Note: the PDK is modified. The flow below ran on IHP SG13G2 with a modified .lib file, in which the cells' delays, pin capacitances and power were randomly rescaled. The results are therefore not those of the original IHP SG13G2. The other PDK files (.lef, .gds, wire RC) are unchanged.

===== src/rtl/ddr_addr_gen.sv =====
// DDR2 ring-buffer address generator: pairs input-FIFO words into MIG write-data entries and issues burst commands.
// Defining DDR_ADDR_GEN_STATS_EN adds wr_cmd_total/rd_cmd_total counters and a sticky pack_err flag.
module ddr_addr_gen #(
    parameter int DATA_WIDTH      = 64,
    parameter int ADDR_WIDTH      = 31,
    parameter int BURST_LEN       = 8,
    parameter int WORDS_PER_BURST = 4,
    parameter int BASE_ADDR       = 0,
    parameter int RING_BURSTS     = 1024
) (
    input  logic                          sys_clk,
    input  logic                          reset,
    input  logic                          phy_init_done,
    input  logic                          wr_fifo_rd,
    input  logic [DATA_WIDTH-1:0]         fifo_dout,
    input  logic                          wr_addr_en,
    input  logic                          rd_addr_en,
    input  logic                          app_af_afull,
    output logic                          app_af_wren,
    output logic [2:0]                    app_af_cmd,
    output logic [ADDR_WIDTH-1:0]         app_af_addr,
    output logic                          app_wdf_wren,
    output logic [2*DATA_WIDTH-1:0]       app_wdf_data,
    output logic [DATA_WIDTH/4-1:0]       app_wdf_mask_data,
    output logic                          addr_conflict,
    output logic                          ring_full,
    output logic                          overflow,
`ifdef DDR_ADDR_GEN_STATS_EN
    output logic [31:0]                   wr_cmd_total,
    output logic [31:0]                   rd_cmd_total,
    output logic                          pack_err,
`endif
    output logic [$clog2(RING_BURSTS):0]  level
);
    localparam int PW = $clog2(RING_BURSTS);
    localparam int LW = PW + 1;
    localparam logic [LW-1:0]         RING_LVL = LW'(RING_BURSTS);
    localparam logic [ADDR_WIDTH-1:0] BASE_A   = ADDR_WIDTH'(BASE_ADDR);
    localparam logic [ADDR_WIDTH-1:0] STEP_A   = ADDR_WIDTH'(BURST_LEN);

    if ((WORDS_PER_BURST < 2) || ((WORDS_PER_BURST % 2) != 0)) begin : g_bad_wpb
        $error("WORDS_PER_BURST must be even and at least 2");
    end
    if ((RING_BURSTS < 2) || ((RING_BURSTS & (RING_BURSTS - 1)) != 0)) begin : g_bad_ring
        $error("RING_BURSTS must be a power of two and at least 2");
    end

    typedef enum logic [1:0] {
        C_IDLE = 2'd0,
        C_WR   = 2'd1,
        C_RD   = 2'd2
    } cmd_state_t;

    logic                  d_vld_r;
    logic                  half_r;
    logic [DATA_WIDTH-1:0] low_r;

    cmd_state_t            state_r, state_s;
    logic                  wr_pend_r, wr_pend_s;
    logic                  rd_pend_r, rd_pend_s;
    logic [PW-1:0]         wr_ptr_r, wr_ptr_s;
    logic [PW-1:0]         rd_ptr_r, rd_ptr_s;
    logic [LW-1:0]         level_r, level_s;
    logic                  ovf_set_s;
    logic                  af_wren_s;
    logic [2:0]            af_cmd_s;
    logic [ADDR_WIDTH-1:0] af_addr_s;
    logic                  wr_req_s, rd_req_s;
    logic [ADDR_WIDTH-1:0] wr_addr_s, rd_addr_s;

    assign wr_req_s  = wr_addr_en & phy_init_done;
    assign rd_req_s  = rd_addr_en & phy_init_done;
    assign wr_addr_s = BASE_A + ADDR_WIDTH'(wr_ptr_r) * STEP_A;
    assign rd_addr_s = BASE_A + ADDR_WIDTH'(rd_ptr_r) * STEP_A;
    assign level     = level_r;
    assign app_wdf_mask_data = {(DATA_WIDTH/4){1'b0}};

    // Packer: FIFO data is valid the cycle after the read strobe; first word of a pair is the low half.
    always_ff @(posedge sys_clk or posedge reset) begin
        if (reset) begin
            d_vld_r      <= 1'b0;
            half_r       <= 1'b0;
            low_r        <= {DATA_WIDTH{1'b0}};
            app_wdf_wren <= 1'b0;
            app_wdf_data <= {(2*DATA_WIDTH){1'b0}};
        end else begin
            d_vld_r      <= wr_fifo_rd & phy_init_done;
            app_wdf_wren <= d_vld_r & half_r;
            if (d_vld_r) begin
                half_r <= ~half_r;
                if (half_r) begin
                    app_wdf_data <= {fifo_dout, low_r};
                end else begin
                    low_r <= fifo_dout;
                end
            end
        end
    end

    // Command next-state: writes win over reads; a new strobe during completion re-arms its pend flag.
    always_comb begin
        state_s   = state_r;
        wr_pend_s = wr_pend_r | wr_req_s;
        rd_pend_s = rd_pend_r | rd_req_s;
        wr_ptr_s  = wr_ptr_r;
        rd_ptr_s  = rd_ptr_r;
        level_s   = level_r;
        ovf_set_s = 1'b0;
        af_wren_s = 1'b0;
        af_cmd_s  = app_af_cmd;
        af_addr_s = app_af_addr;
        case (state_r)
            C_IDLE: begin
                if (!app_af_afull && wr_pend_r) begin
                    state_s   = C_WR;
                    af_wren_s = 1'b1;
                    af_cmd_s  = 3'b000;
                    af_addr_s = wr_addr_s;
                end else if (!app_af_afull && rd_pend_r && (level_r != LW'(0))) begin
                    state_s   = C_RD;
                    af_wren_s = 1'b1;
                    af_cmd_s  = 3'b001;
                    af_addr_s = rd_addr_s;
                end else begin
                    state_s = C_IDLE;
                end
            end
            C_WR: begin
                state_s   = C_IDLE;
                wr_pend_s = wr_req_s;
                wr_ptr_s  = wr_ptr_r + PW'(1);
                if (level_r == RING_LVL) begin
                    rd_ptr_s  = rd_ptr_r + PW'(1);
                    ovf_set_s = 1'b1;
                end else begin
                    level_s = level_r + LW'(1);
                end
            end
            C_RD: begin
                state_s   = C_IDLE;
                rd_pend_s = rd_req_s;
                rd_ptr_s  = rd_ptr_r + PW'(1);
                level_s   = level_r - LW'(1);
            end
            default: begin
                state_s = C_IDLE;
            end
        endcase
    end

    // Command state, ring bookkeeping and registered MIG/status outputs.
    always_ff @(posedge sys_clk or posedge reset) begin
        if (reset) begin
            state_r       <= C_IDLE;
            wr_pend_r     <= 1'b0;
            rd_pend_r     <= 1'b0;
            wr_ptr_r      <= PW'(0);
            rd_ptr_r      <= PW'(0);
            level_r       <= LW'(0);
            app_af_wren   <= 1'b0;
            app_af_cmd    <= 3'b000;
            app_af_addr   <= {ADDR_WIDTH{1'b0}};
            addr_conflict <= 1'b0;
            ring_full     <= 1'b0;
            overflow      <= 1'b0;
        end else begin
            state_r       <= state_s;
            wr_pend_r     <= wr_pend_s;
            rd_pend_r     <= rd_pend_s;
            wr_ptr_r      <= wr_ptr_s;
            rd_ptr_r      <= rd_ptr_s;
            level_r       <= level_s;
            app_af_wren   <= af_wren_s;
            app_af_cmd    <= af_cmd_s;
            app_af_addr   <= af_addr_s;
            addr_conflict <= (level_s == LW'(0)) | rd_pend_s;
            ring_full     <= (level_s == RING_LVL);
            overflow      <= overflow | ovf_set_s;
        end
    end

`ifdef DDR_ADDR_GEN_STATS_EN
    // Command totals wrap naturally; pack_err flags a write command arriving with half a data word packed.
    always_ff @(posedge sys_clk or posedge reset) begin
        if (reset) begin
            wr_cmd_total <= 32'd0;
            rd_cmd_total <= 32'd0;
            pack_err     <= 1'b0;
        end else begin
            if (state_r == C_WR) begin
                wr_cmd_total <= wr_cmd_total + 32'd1;
            end
            if (state_r == C_RD) begin
                rd_cmd_total <= rd_cmd_total + 32'd1;
            end
            pack_err <= pack_err | (wr_req_s & half_r);
        end
    end
`endif

endmodule

===== config.mk =====
export PLATFORM = ihp-sg13g2
export DESIGN_NAME = ddr_addr_gen
export DESIGN_NICKNAME = d
export VERILOG_FILES = /design/src/rtl/ddr_addr_gen.sv
export SDC_FILE = /design/constraint.sdc
export NUM_CORES = 1
export LEC_CHECK = 0
export ABC_AREA = 1
export BUFFER_PORTS_ARGS = -buffer_cell sg13g2_buf_2
export CELL_PAD_IN_SITES_DETAIL_PLACEMENT = 0
export CELL_PAD_IN_SITES_GLOBAL_PLACEMENT = 1
export CORE_MARGIN = 20
export CORE_UTILIZATION = 43
export DETAILED_ROUTE_END_ITERATION = 10
export LIB_FILES = /design/modified/sg13g2_stdcell_typ_1p20V_25C.lib
export PLACE_DENSITY = 0.81
export SYNTH_ARGS = -nofsm -noshare
export SYNTH_HDL_FRONTEND = slang
export SYNTH_SLANG_ARGS = --single-unit

===== constraint.sdc =====
create_clock -name sys_clk -period 5.7 [get_ports sys_clk]
set_clock_uncertainty 0.2 [all_clocks]
set_input_delay 0.855 -clock sys_clk [delete_from_list [all_inputs] [get_ports sys_clk]]
set_output_delay 0.855 -clock sys_clk [all_outputs]
set_load 0.1 [all_outputs]

===== ihp-sg13g2_excerpts/config.mk =====
# From ihp-sg13g2/config.mk (excerpt)
# A value set with ?= is a default, which the design's own settings replace.
export DONT_USE_CELLS += \
sg13g2_lgcp_1 \
sg13g2_sighold \
sg13g2_slgcp_1 \
sg13g2_dfrbp_2
export CORE_MARGIN ?= 17.5
export PLACE_DENSITY ?= 0.65
export MIN_ROUTING_LAYER    ?= Metal2
export MAX_ROUTING_LAYER    ?= Metal5

===== ihp-sg13g2_excerpts/tech.lef =====
# From ihp-sg13g2/lef/sg13g2_tech.lef (excerpt)
LAYER Metal2
  TYPE ROUTING ;
  DIRECTION VERTICAL ;
  PITCH 0.48 ;
  WIDTH 0.20 ;
END Metal2
LAYER Metal3
  TYPE ROUTING ;
  DIRECTION HORIZONTAL ;
  PITCH 0.42 ;
  WIDTH 0.20 ;
END Metal3
LAYER Metal4
  TYPE ROUTING ;
  DIRECTION VERTICAL ;
  PITCH 0.48 ;
  WIDTH 0.20 ;
END Metal4
LAYER Metal5
  TYPE ROUTING ;
  DIRECTION HORIZONTAL ;
  PITCH 0.42 ;
  WIDTH 0.20 ;
END Metal5
# From ihp-sg13g2/lef/sg13g2_stdcell.lef (excerpt)
SITE CoreSite
  CLASS CORE ;
  SIZE 0.48 BY 3.78 ;
END CoreSite

===== ihp-sg13g2_excerpts/setRC.tcl =====
# From ihp-sg13g2/setRC.tcl (excerpt)
# kohm/um and pF/um, for estimates until the routed wires are extracted.
set_layer_rc -layer Metal2 -resistance 2.53519E-03 -capacitance 1.69121E-04
set_layer_rc -layer Metal3 -resistance 1.54329E-03 -capacitance 1.82832E-04
set_layer_rc -layer Metal4 -resistance 6.31424E-04 -capacitance 1.66454E-04
set_layer_rc -layer Metal5 -resistance 6.84051E-04 -capacitance 8.57431E-05
set_wire_rc -signal -resistance 2.07259E-03 -capacitance 1.73072E-04
set_wire_rc -clock -resistance 2.48603E-03 -capacitance 1.44812E-04

===== ihp-sg13g2_excerpts/modified/cells.lib =====
/* modified .lib: these are not the original PDK's values */
/* Excerpt of the modified library that the flow read. It holds, for a selection of cell families,
   the type with the most total area after synthesis. Some cells of the worst setup path after
   synthesis are included. Some of that path's arcs have their delay table, with only the index
   points near the path's slews and loads. Further tables are examples, with their first few index
   points only. Everything else is left out. */
/* /design/modified/sg13g2_stdcell_typ_1p20V_25C.lib (modified) */
library (sg13g2_stdcell_typ_1p20V_25C) {
  delay_model : table_lookup;
  capacitive_load_unit (1,pf);
  leakage_power_unit : "1pW";
  time_unit : "1ns";
  voltage_unit : "1V";
  nom_voltage : 1.2;
  power_lut_template (POWER_7x7ds1) {
    variable_1 : input_transition_time;
    variable_2 : total_output_net_capacitance;
  }
  lu_table_template (TIMING_DELAY_7x7ds1) {
    variable_1 : input_net_transition;
    variable_2 : total_output_net_capacitance;
  }
  power_lut_template (passive_POWER_7x1ds1) {
    variable_1 : input_transition_time;
  }
  cell (sg13g2_a21oi_1) {
    area : 9.072;
    cell_leakage_power : 77.8444;
    pin (Y) {
      direction : "output";
      function : "!((A1*A2)+B1)";
      max_capacitance : 0.3;
      timing () {
        related_pin : "A2";
        timing_sense : negative_unate;
        timing_type : combinational;
        cell_rise (TIMING_DELAY_7x7ds1) {
          index_1 ("0.0186, 0.0966");
          index_2 ("0.001, 0.0234");
          values ( \
            "0.0824182, 0.279676", \
            "0.124687, 0.329456" \
          );
        }
      }
    }
    pin (A1) {
      direction : "input";
      capacitance : 0.00220016;
      rise_capacitance : 0.00217972;
      fall_capacitance : 0.0022206;
    }
    pin (A2) {
      direction : "input";
      capacitance : 0.00222613;
      rise_capacitance : 0.00225995;
      fall_capacitance : 0.00219231;
    }
    pin (B1) {
      direction : "input";
      capacitance : 0.00210115;
      rise_capacitance : 0.00215262;
      fall_capacitance : 0.00204969;
    }
  }
  cell (sg13g2_buf_1) {
    area : 7.2576;
    cell_leakage_power : 54.0553;
    pin (X) {
      direction : "output";
      function : "A";
      max_capacitance : 0.3;
      timing () {
        related_pin : "A";
        timing_sense : positive_unate;
        timing_type : combinational;
        cell_rise (TIMING_DELAY_7x7ds1) {
          index_1 ("0.0186, 0.0966");
          index_2 ("0.0234, 0.039, 0.0648");
          values ( \
            "0.151063, 0.208147, 0.302373", \
            "0.195489, 0.252666, 0.346744" \
          );
        }
      }
    }
    pin (A) {
      direction : "input";
      capacitance : 0.00230866;
      rise_capacitance : 0.00233858;
      fall_capacitance : 0.00227873;
    }
  }
  cell (sg13g2_buf_2) {
    area : 9.072;
    pin (X) {
      direction : "output";
      function : "A";
      max_capacitance : 0.6;
      timing () {
        related_pin : "A";
        timing_sense : positive_unate;
        timing_type : combinational;
        cell_rise (TIMING_DELAY_7x7ds1) {
          index_1 ("0.0186, 0.0966, 0.174");
          index_2 ("0.001, 0.0468, 0.078");
          values ( \
            "0.0734495, 0.165325, 0.222657", \
            "0.122496, 0.215787, 0.273056", \
            "0.15423, 0.249462, 0.306819" \
          );
        }
      }
    }
    pin (A) {
      direction : "input";
      capacitance : 0.00267165;
      rise_capacitance : 0.00271626;
      fall_capacitance : 0.00262703;
    }
  }
  cell (sg13g2_dfrbpq_1) {
    area : 48.9888;
    cell_leakage_power : 270.573;
    pin (Q) {
      direction : "output";
      function : "IQ";
      max_capacitance : 0.3;
      timing () {
        related_pin : "CLK";
        timing_sense : non_unate;
        timing_type : rising_edge;
        cell_rise (TIMING_DELAY_7x7ds1) {
          index_1 ("0.0186, 0.0966");
          index_2 ("0.001, 0.0234, 0.039");
          values ( \
            "0.139118, 0.197185, 0.235736", \
            "0.172556, 0.231135, 0.269789" \
          );
        }
      }
    }
    pin (CLK) {
      direction : "input";
      capacitance : 0.00213265;
      rise_capacitance : 0.0022864;
      fall_capacitance : 0.00195328;
      internal_power () {
        rise_power (passive_POWER_7x1ds1) {
          index_1 ("0.0186, 0.0966, 0.174");
          values ( \
            "0.0124829, 0.0120464, 0.0120762" \
          );
        }
      }
    }
    pin (D) {
      direction : "input";
      capacitance : 0.00109311;
      rise_capacitance : 0.00108534;
      fall_capacitance : 0.00110088;
    }
    pin (RESET_B) {
      direction : "input";
      capacitance : 0.00391673;
      rise_capacitance : 0.00392437;
      fall_capacitance : 0.00391035;
    }
    ff (IQ,IQN) {
      clear : "RESET_B'";
      clocked_on : "CLK";
      next_state : "D";
    }
  }
  cell (sg13g2_inv_1) {
    area : 5.4432;
    cell_leakage_power : 27.7214;
    pin (Y) {
      direction : "output";
      function : "!(A)";
      max_capacitance : 0.3;
      timing () {
        related_pin : "A";
        timing_sense : negative_unate;
        timing_type : combinational;
        cell_rise (TIMING_DELAY_7x7ds1) {
          index_1 ("0.0186, 0.0966, 0.174");
          index_2 ("0.001, 0.0234, 0.039");
          values ( \
            "0.0199478, 0.08235, 0.124293", \
            "0.0386384, 0.123558, 0.167172", \
            "0.0479755, 0.156199, 0.2049" \
          );
        }
      }
    }
    pin (A) {
      direction : "input";
      capacitance : 0.0028101;
      rise_capacitance : 0.00286082;
      fall_capacitance : 0.0027594;
    }
  }
  cell (sg13g2_mux2_1) {
    area : 18.144;
    cell_leakage_power : 160.12;
    pin (X) {
      direction : "output";
      function : "(!S*A0)+(S*A1)";
      max_capacitance : 0.3;
      timing () {
        related_pin : "A0";
        timing_sense : positive_unate;
        timing_type : combinational;
        cell_rise (TIMING_DELAY_7x7ds1) {
          index_1 ("0.0186, 0.0966, 0.174");
          index_2 ("0.001, 0.0234");
          values ( \
            "0.115866, 0.219437", \
            "0.16795, 0.272008", \
            "0.203392, 0.308761" \
          );
        }
      }
    }
    pin (A0) {
      direction : "input";
      capacitance : 0.00244688;
      rise_capacitance : 0.00248425;
      fall_capacitance : 0.00240951;
    }
    pin (A1) {
      direction : "input";
      capacitance : 0.00253846;
      rise_capacitance : 0.00257567;
      fall_capacitance : 0.00250124;
    }
    pin (S) {
      direction : "input";
      capacitance : 0.00444427;
      rise_capacitance : 0.004485;
      fall_capacitance : 0.00440355;
    }
  }
  cell (sg13g2_nand2_1) {
    area : 7.2576;
    cell_leakage_power : 32.4982;
    pin (Y) {
      direction : "output";
      function : "!(A*B)";
      max_capacitance : 0.3;
      timing () {
        related_pin : "A";
        timing_sense : negative_unate;
        timing_type : combinational;
        cell_rise (TIMING_DELAY_7x7ds1) {
          index_1 ("0.0186, 0.0966, 0.174");
          index_2 ("0.001, 0.0234");
          values ( \
            "0.0193103, 0.0738313", \
            "0.0371498, 0.110086", \
            "0.0460524, 0.138812" \
          );
        }
      }
      internal_power () {
        related_pin : "B";
        rise_power (POWER_7x7ds1) {
          index_1 ("0.0186, 0.0966, 0.174");
          index_2 ("0.001, 0.0234, 0.039");
          values ( \
            "0.00281968, 0.00303295, 0.00299727", \
            "0.00259917, 0.00283617, 0.00284369", \
            "0.00276733, 0.00274703, 0.00280067" \
          );
        }
      }
    }
    pin (A) {
      direction : "input";
      capacitance : 0.00300137;
      rise_capacitance : 0.00304475;
      fall_capacitance : 0.00295799;
    }
    pin (B) {
      direction : "input";
      capacitance : 0.00309724;
      rise_capacitance : 0.00321987;
      fall_capacitance : 0.00297461;
    }
  }
  cell (sg13g2_nor2_1) {
    area : 7.2576;
    cell_leakage_power : 44.7787;
    pin (Y) {
      direction : "output";
      function : "!(A+B)";
      max_capacitance : 0.3;
      timing () {
        related_pin : "A";
        timing_sense : negative_unate;
        timing_type : combinational;
        cell_rise (TIMING_DELAY_7x7ds1) {
          index_1 ("0.0186, 0.0966");
          index_2 ("0.001, 0.0234");
          values ( \
            "0.0398505, 0.164271", \
            "0.0623301, 0.193838" \
          );
        }
      }
    }
    pin (A) {
      direction : "input";
      capacitance : 0.00249336;
      rise_capacitance : 0.00246999;
      fall_capacitance : 0.00251673;
    }
    pin (B) {
      direction : "input";
      capacitance : 0.00239363;
      rise_capacitance : 0.00245407;
      fall_capacitance : 0.00233318;
    }
  }
  cell (sg13g2_o21ai_1) {
    area : 9.072;
    cell_leakage_power : 48.1232;
    pin (Y) {
      direction : "output";
      function : "!((A1+A2)*B1)";
      max_capacitance : 0.3;
      timing () {
        related_pin : "A2";
        timing_sense : negative_unate;
        timing_type : combinational;
        cell_fall (TIMING_DELAY_7x7ds1) {
          index_1 ("0.0186, 0.0966, 0.174");
          index_2 ("0.001, 0.0234, 0.039");
          values ( \
            "0.0389292, 0.132336, 0.195881", \
            "0.0619399, 0.167054, 0.231419", \
            "0.0745186, 0.195675, 0.263093" \
          );
        }
      }
      internal_power () {
        related_pin : "B1";
        rise_power (POWER_7x7ds1) {
          index_1 ("0.0186, 0.0966");
          index_2 ("0.001, 0.0234");
          values ( \
            "0.00207137, 0.00269951", \
            "0.00188378, 0.00241082" \
          );
        }
      }
    }
    pin (A1) {
      direction : "input";
      capacitance : 0.00276467;
      rise_capacitance : 0.00284063;
      fall_capacitance : 0.00268871;
    }
    pin (A2) {
      direction : "input";
      capacitance : 0.00273929;
      rise_capacitance : 0.00289258;
      fall_capacitance : 0.002586;
    }
    pin (B1) {
      direction : "input";
      capacitance : 0.0026319;
      rise_capacitance : 0.00270569;
      fall_capacitance : 0.0025581;
    }
  }
  cell (sg13g2_tielo) {
    area : 7.2576;
    cell_leakage_power : 23.1392;
    pin (L_LO) {
      direction : "output";
      function : "0";
    }
  }
  cell (sg13g2_xnor2_1) {
    area : 14.5152;
    cell_leakage_power : 79.8545;
    pin (Y) {
      direction : "output";
      function : "!(A^B)";
      max_capacitance : 0.3;
      timing () {
        related_pin : "A";
        timing_sense : non_unate;
        timing_type : combinational;
        cell_rise (TIMING_DELAY_7x7ds1) {
          index_1 ("0.0186, 0.0966");
          index_2 ("0.001, 0.0234");
          values ( \
            "0.0783304, 0.268438", \
            "0.11799, 0.31476" \
          );
        }
      }
    }
    pin (A) {
      direction : "input";
      capacitance : 0.00393525;
      rise_capacitance : 0.00395849;
      fall_capacitance : 0.00391202;
    }
    pin (B) {
      direction : "input";
      capacitance : 0.00356182;
      rise_capacitance : 0.00357673;
      fall_capacitance : 0.00354691;
    }
  }
}

Results with the modified .lib:
After elaboration in Yosys (flattened, before gate mapping)
Cells that the tools add are included.
- output and inout port bits: 194
- input bits: 71
- bits in registers: 268
- logic and storage cells: 66
- add/subtract/negate cells: 4
- mux-type cells: 18
- eq/ne operators: 5
- reductions and logical operators: 13
- bitwise logic cells: 9
- operators with widths (kind ; count):
    2-to-1 mux 31 bit ; 2
    equality test 11 bit (second input constant) ; 2
    case mux 11 bit (2 select lines) ; 1
    adder 10 x 1 -> 10 bit (second input constant) ; 2
    case mux 10 bit (2 select lines) ; 1
    adder 11 x 1 -> 11 bit (second input constant) ; 1
    zero test 11 bit ; 1
    2-to-1 mux 11 bit ; 1
    nonzero test 11 bit ; 1
    subtractor 11 x 1 -> 11 bit (second input constant) ; 1
    2-to-1 mux 10 bit ; 1
    AND reduction 2 bit ; 4
    2-to-1 mux 1 bit ; 7
    2-to-1 mux 2 bit ; 3
    2-to-1 mux 3 bit ; 2
    AND 1 bit ; 4
    bitwise OR 1 bit ; 4
    nonzero test 2 bit ; 2
    logical AND 1 bit ; 3
    equality test 2 x 1 -> 1 bit (second input constant) ; 1
    equality test 2 bit (second input constant) ; 1
    zero test 2 bit ; 1
    inequality test 2 bit (second input constant) ; 1
    zero test 1 bit ; 1
    NOT 1 bit ; 1

Logic depth before layout (Yosys ltp)
- depth after elaboration: 6
- gate-level depth with buffers: 14
- depth with buffers taken out: 14

Worst setup path before layout
No wires, ideal clock.
- path type: input port to flip-flop
- from: input app_af_afull
- to: register app_af_addr[10]
- required time: 5.383 ns
- library setup time: 0.117 ns
- path buffers: 2
- slack: 3.922 ns
- arrival time: 1.462 ns
- stages: 5
- cells stage by stage: nor2_1 > buf_2 > buf_1 > o21ai_1 > a21oi_1
- cells in the longest elaborated chain, start to end: 5
- elaborated cells on any way between the ends: 7
- classes of those cells: mux: 1; reduce/logical: 6
- ends and longest elaborated chain (what ; RTL line ; source):
    start, declared ; 18 ; input logic app_af_afull,
    zero test 1 bit (*) ; 114, 119 ;
    logical AND 1 bit (2 in series) ; 119 ; end else if (!app_af_afull && rd_pend_r && (level_r != LW'(0))) begin
    nonzero test 2 bit (no source line) ; n/a ;
    AND reduction 2 bit (no source line) ; n/a ;
    end signal, assigned ; 162 ; app_af_addr <= {ADDR_WIDTH{1'b0}};
    end signal, assigned ; 175 ; app_af_addr <= af_addr_s;
    end, declared ; 21 ; output logic [ADDR_WIDTH-1:0] app_af_addr,
Mark *: on every way between the ends. The rest lies on a longest branch, timed or not.
A chain may end at the register's enable or synchronous reset.

The excerpt's cells in the synthesized netlist
- cells by type (cell type ; count ; area of all instances (µm²)):
    dfrbpq_1 ; 245 ; 12002.3
    nand2_1 ; 188 ; 1364.4
    o21ai_1 ; 149 ; 1351.7
    mux2_1 ; 64 ; 1161.2
    inv_1 ; 107 ; 582.4
    buf_1 ; 69 ; 500.8
    xnor2_1 ; 14 ; 203.2
    nor2_1 ; 27 ; 196.0
    buf_2 ; 11 ; 99.8
    a21oi_1 ; 10 ; 90.7
    tielo ; 1 ; 7.3
    other types (16) ; 77 ; 780.2
    total ; 962 ; 18339.9

Worst setup path after synthesis, arc by arc
No wires, ideal clock.
- path type: input port to flip-flop
- input arrival: 0.8550 ns
- arc by arc (cell type ; pins ; edge in and out ; slew at the input (ns) ; load capacitance (pF) ; arc delay (ns)):
    nor2_1 ; A to Y ; fall to rise ; 0.0000 ; 0.0056 ; 0.0596
    buf_2 ; A to X ; rise to rise ; 0.0614 ; 0.0300 ; 0.1590
    buf_1 ; A to X ; rise to rise ; 0.0946 ; 0.0285 ; 0.2130
    o21ai_1 ; A2 to Y ; rise to fall ; 0.1632 ; 0.0022 ; 0.0791
    a21oi_1 ; A2 to Y ; fall to rise ; 0.0420 ; 0.0011 ; 0.0958
- arrival time: 1.4615 ns
- required time: 5.3832 ns
- slack: 3.9217 ns

Results with the modified .lib:
==> flow_summary.json <==
{
  "wl_metal2_mm": 19.4,
  "worstPathArrival_ps": 2400,
  "wirelength_mm": 35.8,
  "cts_buffer_depth": 3,
  "clock.fmax_mhz": 423,
  "via_count": 7029,
  "wl_metal4_um": 172,
  "clock-root-buffer": "buf_8",
  "regArea_um2": 12000,
  "yosys_warnings": 1,
  "p_leak_nw": 562,
  "dieArea_um2": 60800,
  "grt_busiest_layer": "Metal2",
  "fin_area_um2": 22400,
  "min_period_over_period": 0.415,
  "grt_overflow": 0,
  "hp-class": "register to register",
  "portBuffers": 225,
  "die_w_um": 247,
  "initial_core_util": 0.445,
  "min_period_ps": 2360,
  "crit_family": "buffers and inverters",
  "worstMarginPinSlew_ps": 302,
  "clock_latency_ps": 400,
  "cts_tree": "built",
  "diodes": 0,
  "drt_iter0_markers": 272,
  "post-cts-setup-buffers": 0,
  "dp_hpwl_mm": 29.0,
  "finalHoldViolations": 0,
  "setup_viol": 0,
  "synth_comb_area_leader": "simple AND/OR/NAND/NOR gates",
  "crit_required_ps": 5740,
  "antenna_found_initial": 0,
  "postRouteAntennaNets": 0,
  "ir_worst_vdd_uv": 7140,
  "netlist_area_um2": 18300,
  "synth_compound_area_frac": 0.0792,
  "critPathLaunchType": "primary input",
  "drc": 0,
  "ys_seq_area_frac": 0.654,
  "p_per_area_nw_per_um2": 401,
  "ios": 265,
  "rsz0062_at_grt": "no",
  "first_global_vias": 7697,
  "outcome": "finished clean",
  "slew_headroom": 0.880,
  "hold_buffers": 0,
  "clkSinkCount": 245,
  "synthMuxAreaShare": 0.0633,
  "max-cap-violations": 0,
  "nWellTaps": 0,
  "drive_gt1_frac": 0.222,
  "areaGrowthSynthToFinish_pct": 22.3,
  "grt_max_degree": 9,
  "synth_xor_area_frac": 0.0142,
  "dieHeight_um": 247,
  "path_buf_inv": 7,
  "place_congestion": 0.563,
  "postLayoutCoreUtil": 0.544,
  "critical_path_class": "primary input to async pin",
  "max_stage_delay_ps": 310,
  "place_inst": 1244,
  "vias_per_cell": 5.47,
  "crit_top_cell": "buf_1",
  "rows": 53,
  "crit_chain": "buf_2 -> inv_1 -> buf_1 -> buf_1 -> buf_1 -> buf_1 -> buf_1",
  "fanout_violations": 0,
  "cts_buffers": 40,
  "setup_tns_ps": 0,
  "fillCellCount": 2222,
  "cp-end-kind": "async pin",
  "wl_metal3_mm": 16.2,
  "placedInstanceArea_um2": 20800,
  "multi_input_area_um2": 5110,
  "grt_pass1_wl_mm": 54.7,
  "htree_num_levels": 3,
  "yosys.area_share.simple": 0.122,
  "final_cells": 1286,
  "synth-seq-cells": 245,
  "synth.avg_cell_area_um2": 19.1,
  "drv_slew": 0,
  "clk_pin_slew_ps": 30,
  "grt_util_metal3": 0.127,
  "first_pass_iters": 4,
  "crit_fanout": 8,
  "grtUsagemetal4": 0,
  "use_metal2": 0.186,
  "ctsResizeCount": 0,
  "track_usage": 0.0768,
  "coreArea_um2": 41300,
  "crit_slowest_cell": "buf_1",
  "routedWlPerCell_um": 27.8,
  "fin_nets": 1357,
  "synth_cell_types": 27,
  "ys_dominant_reg_cell": "dfrbpq_1",
  "netlist_instances": 962
}
## state kept, by name (all words and copies together) (netlist names)
register and flops:
app_wdf_wren 1, overflow 1, wr_pend_r 1, rd_pend_r 1
ring_full 1, state_r 2, app_af_cmd 1, level 11
app_af_addr 10, half_r 1, wr_ptr_r 10, addr_conflict 1
d_vld_r 1, app_af_wren 1, low_r 64, app_wdf_data 128
rd_ptr_r 10
## report_power, final
part | total, mW | switching [mW] | internal [mW]
registers | 4.09 | 0.296 | 3.80
clock network | 1.79 | 0.442 | 1.35
logic | 3.11 | 2.24 | 0.869
## worst paths after layout
check | slack [ps] | cells past startpoint | end | start
worst max register to register | 3400 | 10 | low_r[58] | half_r
worst max-delay path | 3340 | 7 | app_wdf_data[65] | reset
worst min-delay path | 50 | 2 | low_r[12] | low_r[12]
min in group asynchronous | 770 | 3 | app_wdf_data[6] | reset
max in group sys_clk | 3400 | 10 | low_r[58] | half_r
worst min register to register | 50 | 2 | low_r[12] | low_r[12]
## cell families after synthesis
family | Yosys count
and+or+nand+nor | 283
DFF | 245
buffers and inverters | 191
AOI/OAI and AO/OA | 160
muxes | 64
xor gates and xnor gates | 18
other | 1
## worst min-delay path, cell delays in order (launching register included)
cell and delay [ps]:
dfrbpq_1 160, nand2_1 30, o21ai_1 30
## final cells by class
type,count,share of cell area
clock buffers,41,0.0741
multi-input cells,525,0.228
repair buffers,325,0.123
clock inverters,1,0.000323
tie cells,39,0.0126
flip-flops and latches,245,0.535
inverters,110,0.0271
## layer usage
metal / vias to the layer above / part of all wire
Metal5: - / 0
Metal2: 3139 / 0.54
Metal3: 31 / 0.45
Metal1: 3859 / -
Metal4: 0 / 0.0048
## cell usage after synthesis, types with 4 or more instances
| library cell | n | area, um2 |
|---|---|---|
| nor3_1 | 8 | 72.6 |
| nand4_1 | 4 | 43.5 |
| nand2b_1 | 6 | 54.4 |
| a21oi_1 | 10 | 90.7 |
| xor2_1 | 4 | 58.1 |
| o21ai_1 | 149 | 1350 |
| nor2_1 | 27 | 196 |
| dfrbpq_1 | 245 | 12000 |
| nand2_2 | 7 | 76.2 |
| nor2_2 | 5 | 54.4 |
| nand3_1 | 28 | 254 |
| nand2_1 | 188 | 1360 |
| xnor2_1 | 14 | 203 |
| inv_1 | 107 | 582 |
| buf_2 | 11 | 99.8 |
| mux2_1 | 64 | 1160 |
| buf_1 | 69 | 501 |
## placed cells by master (no fill, tap or decap)
cell	netlist	final
buf_1	69	100
a21oi_1	10	10
nor3_1	8	8
nor3_2	1	1
buf_8	0	9
nand3b_1	1	1
nor2_2	5	5
buf_16	0	32
tielo	1	39
nor4_1	2	2
nand2_2	7	7
o21ai_1	149	149
mux2_1	64	64
nand4_1	4	4
nand2b_1	6	6
nor2b_1	3	3
nand2_1	188	188
buf_2	11	225
dfrbpq_1	245	245
nor2b_2	3	3
inv_2	2	3
inv_1	107	107
a22oi_1	1	1
xor2_1	4	4
nand3_1	28	28
xnor2_1	14	14
inv_4	1	1
nor2_1	27	27
## per-stage QoR
| stage | power, mW | hold slack [ps] | setup WS [ps] |
|---|---|---|---|
| global placement | 7.23 | 39.0 | 2900 |
| detailed placement | 7.26 | 40.5 | 2860 |
| floorplan | 6.49 | 33.0 | 1410 |
| CTS | 9.05 | 53.4 | 3290 |
| global route | 9.30 | 59.9 | 3150 |
| finish | 9.00 | 51.0 | 3340 |
No activity file was read; power rests on OpenSTA's default activity.
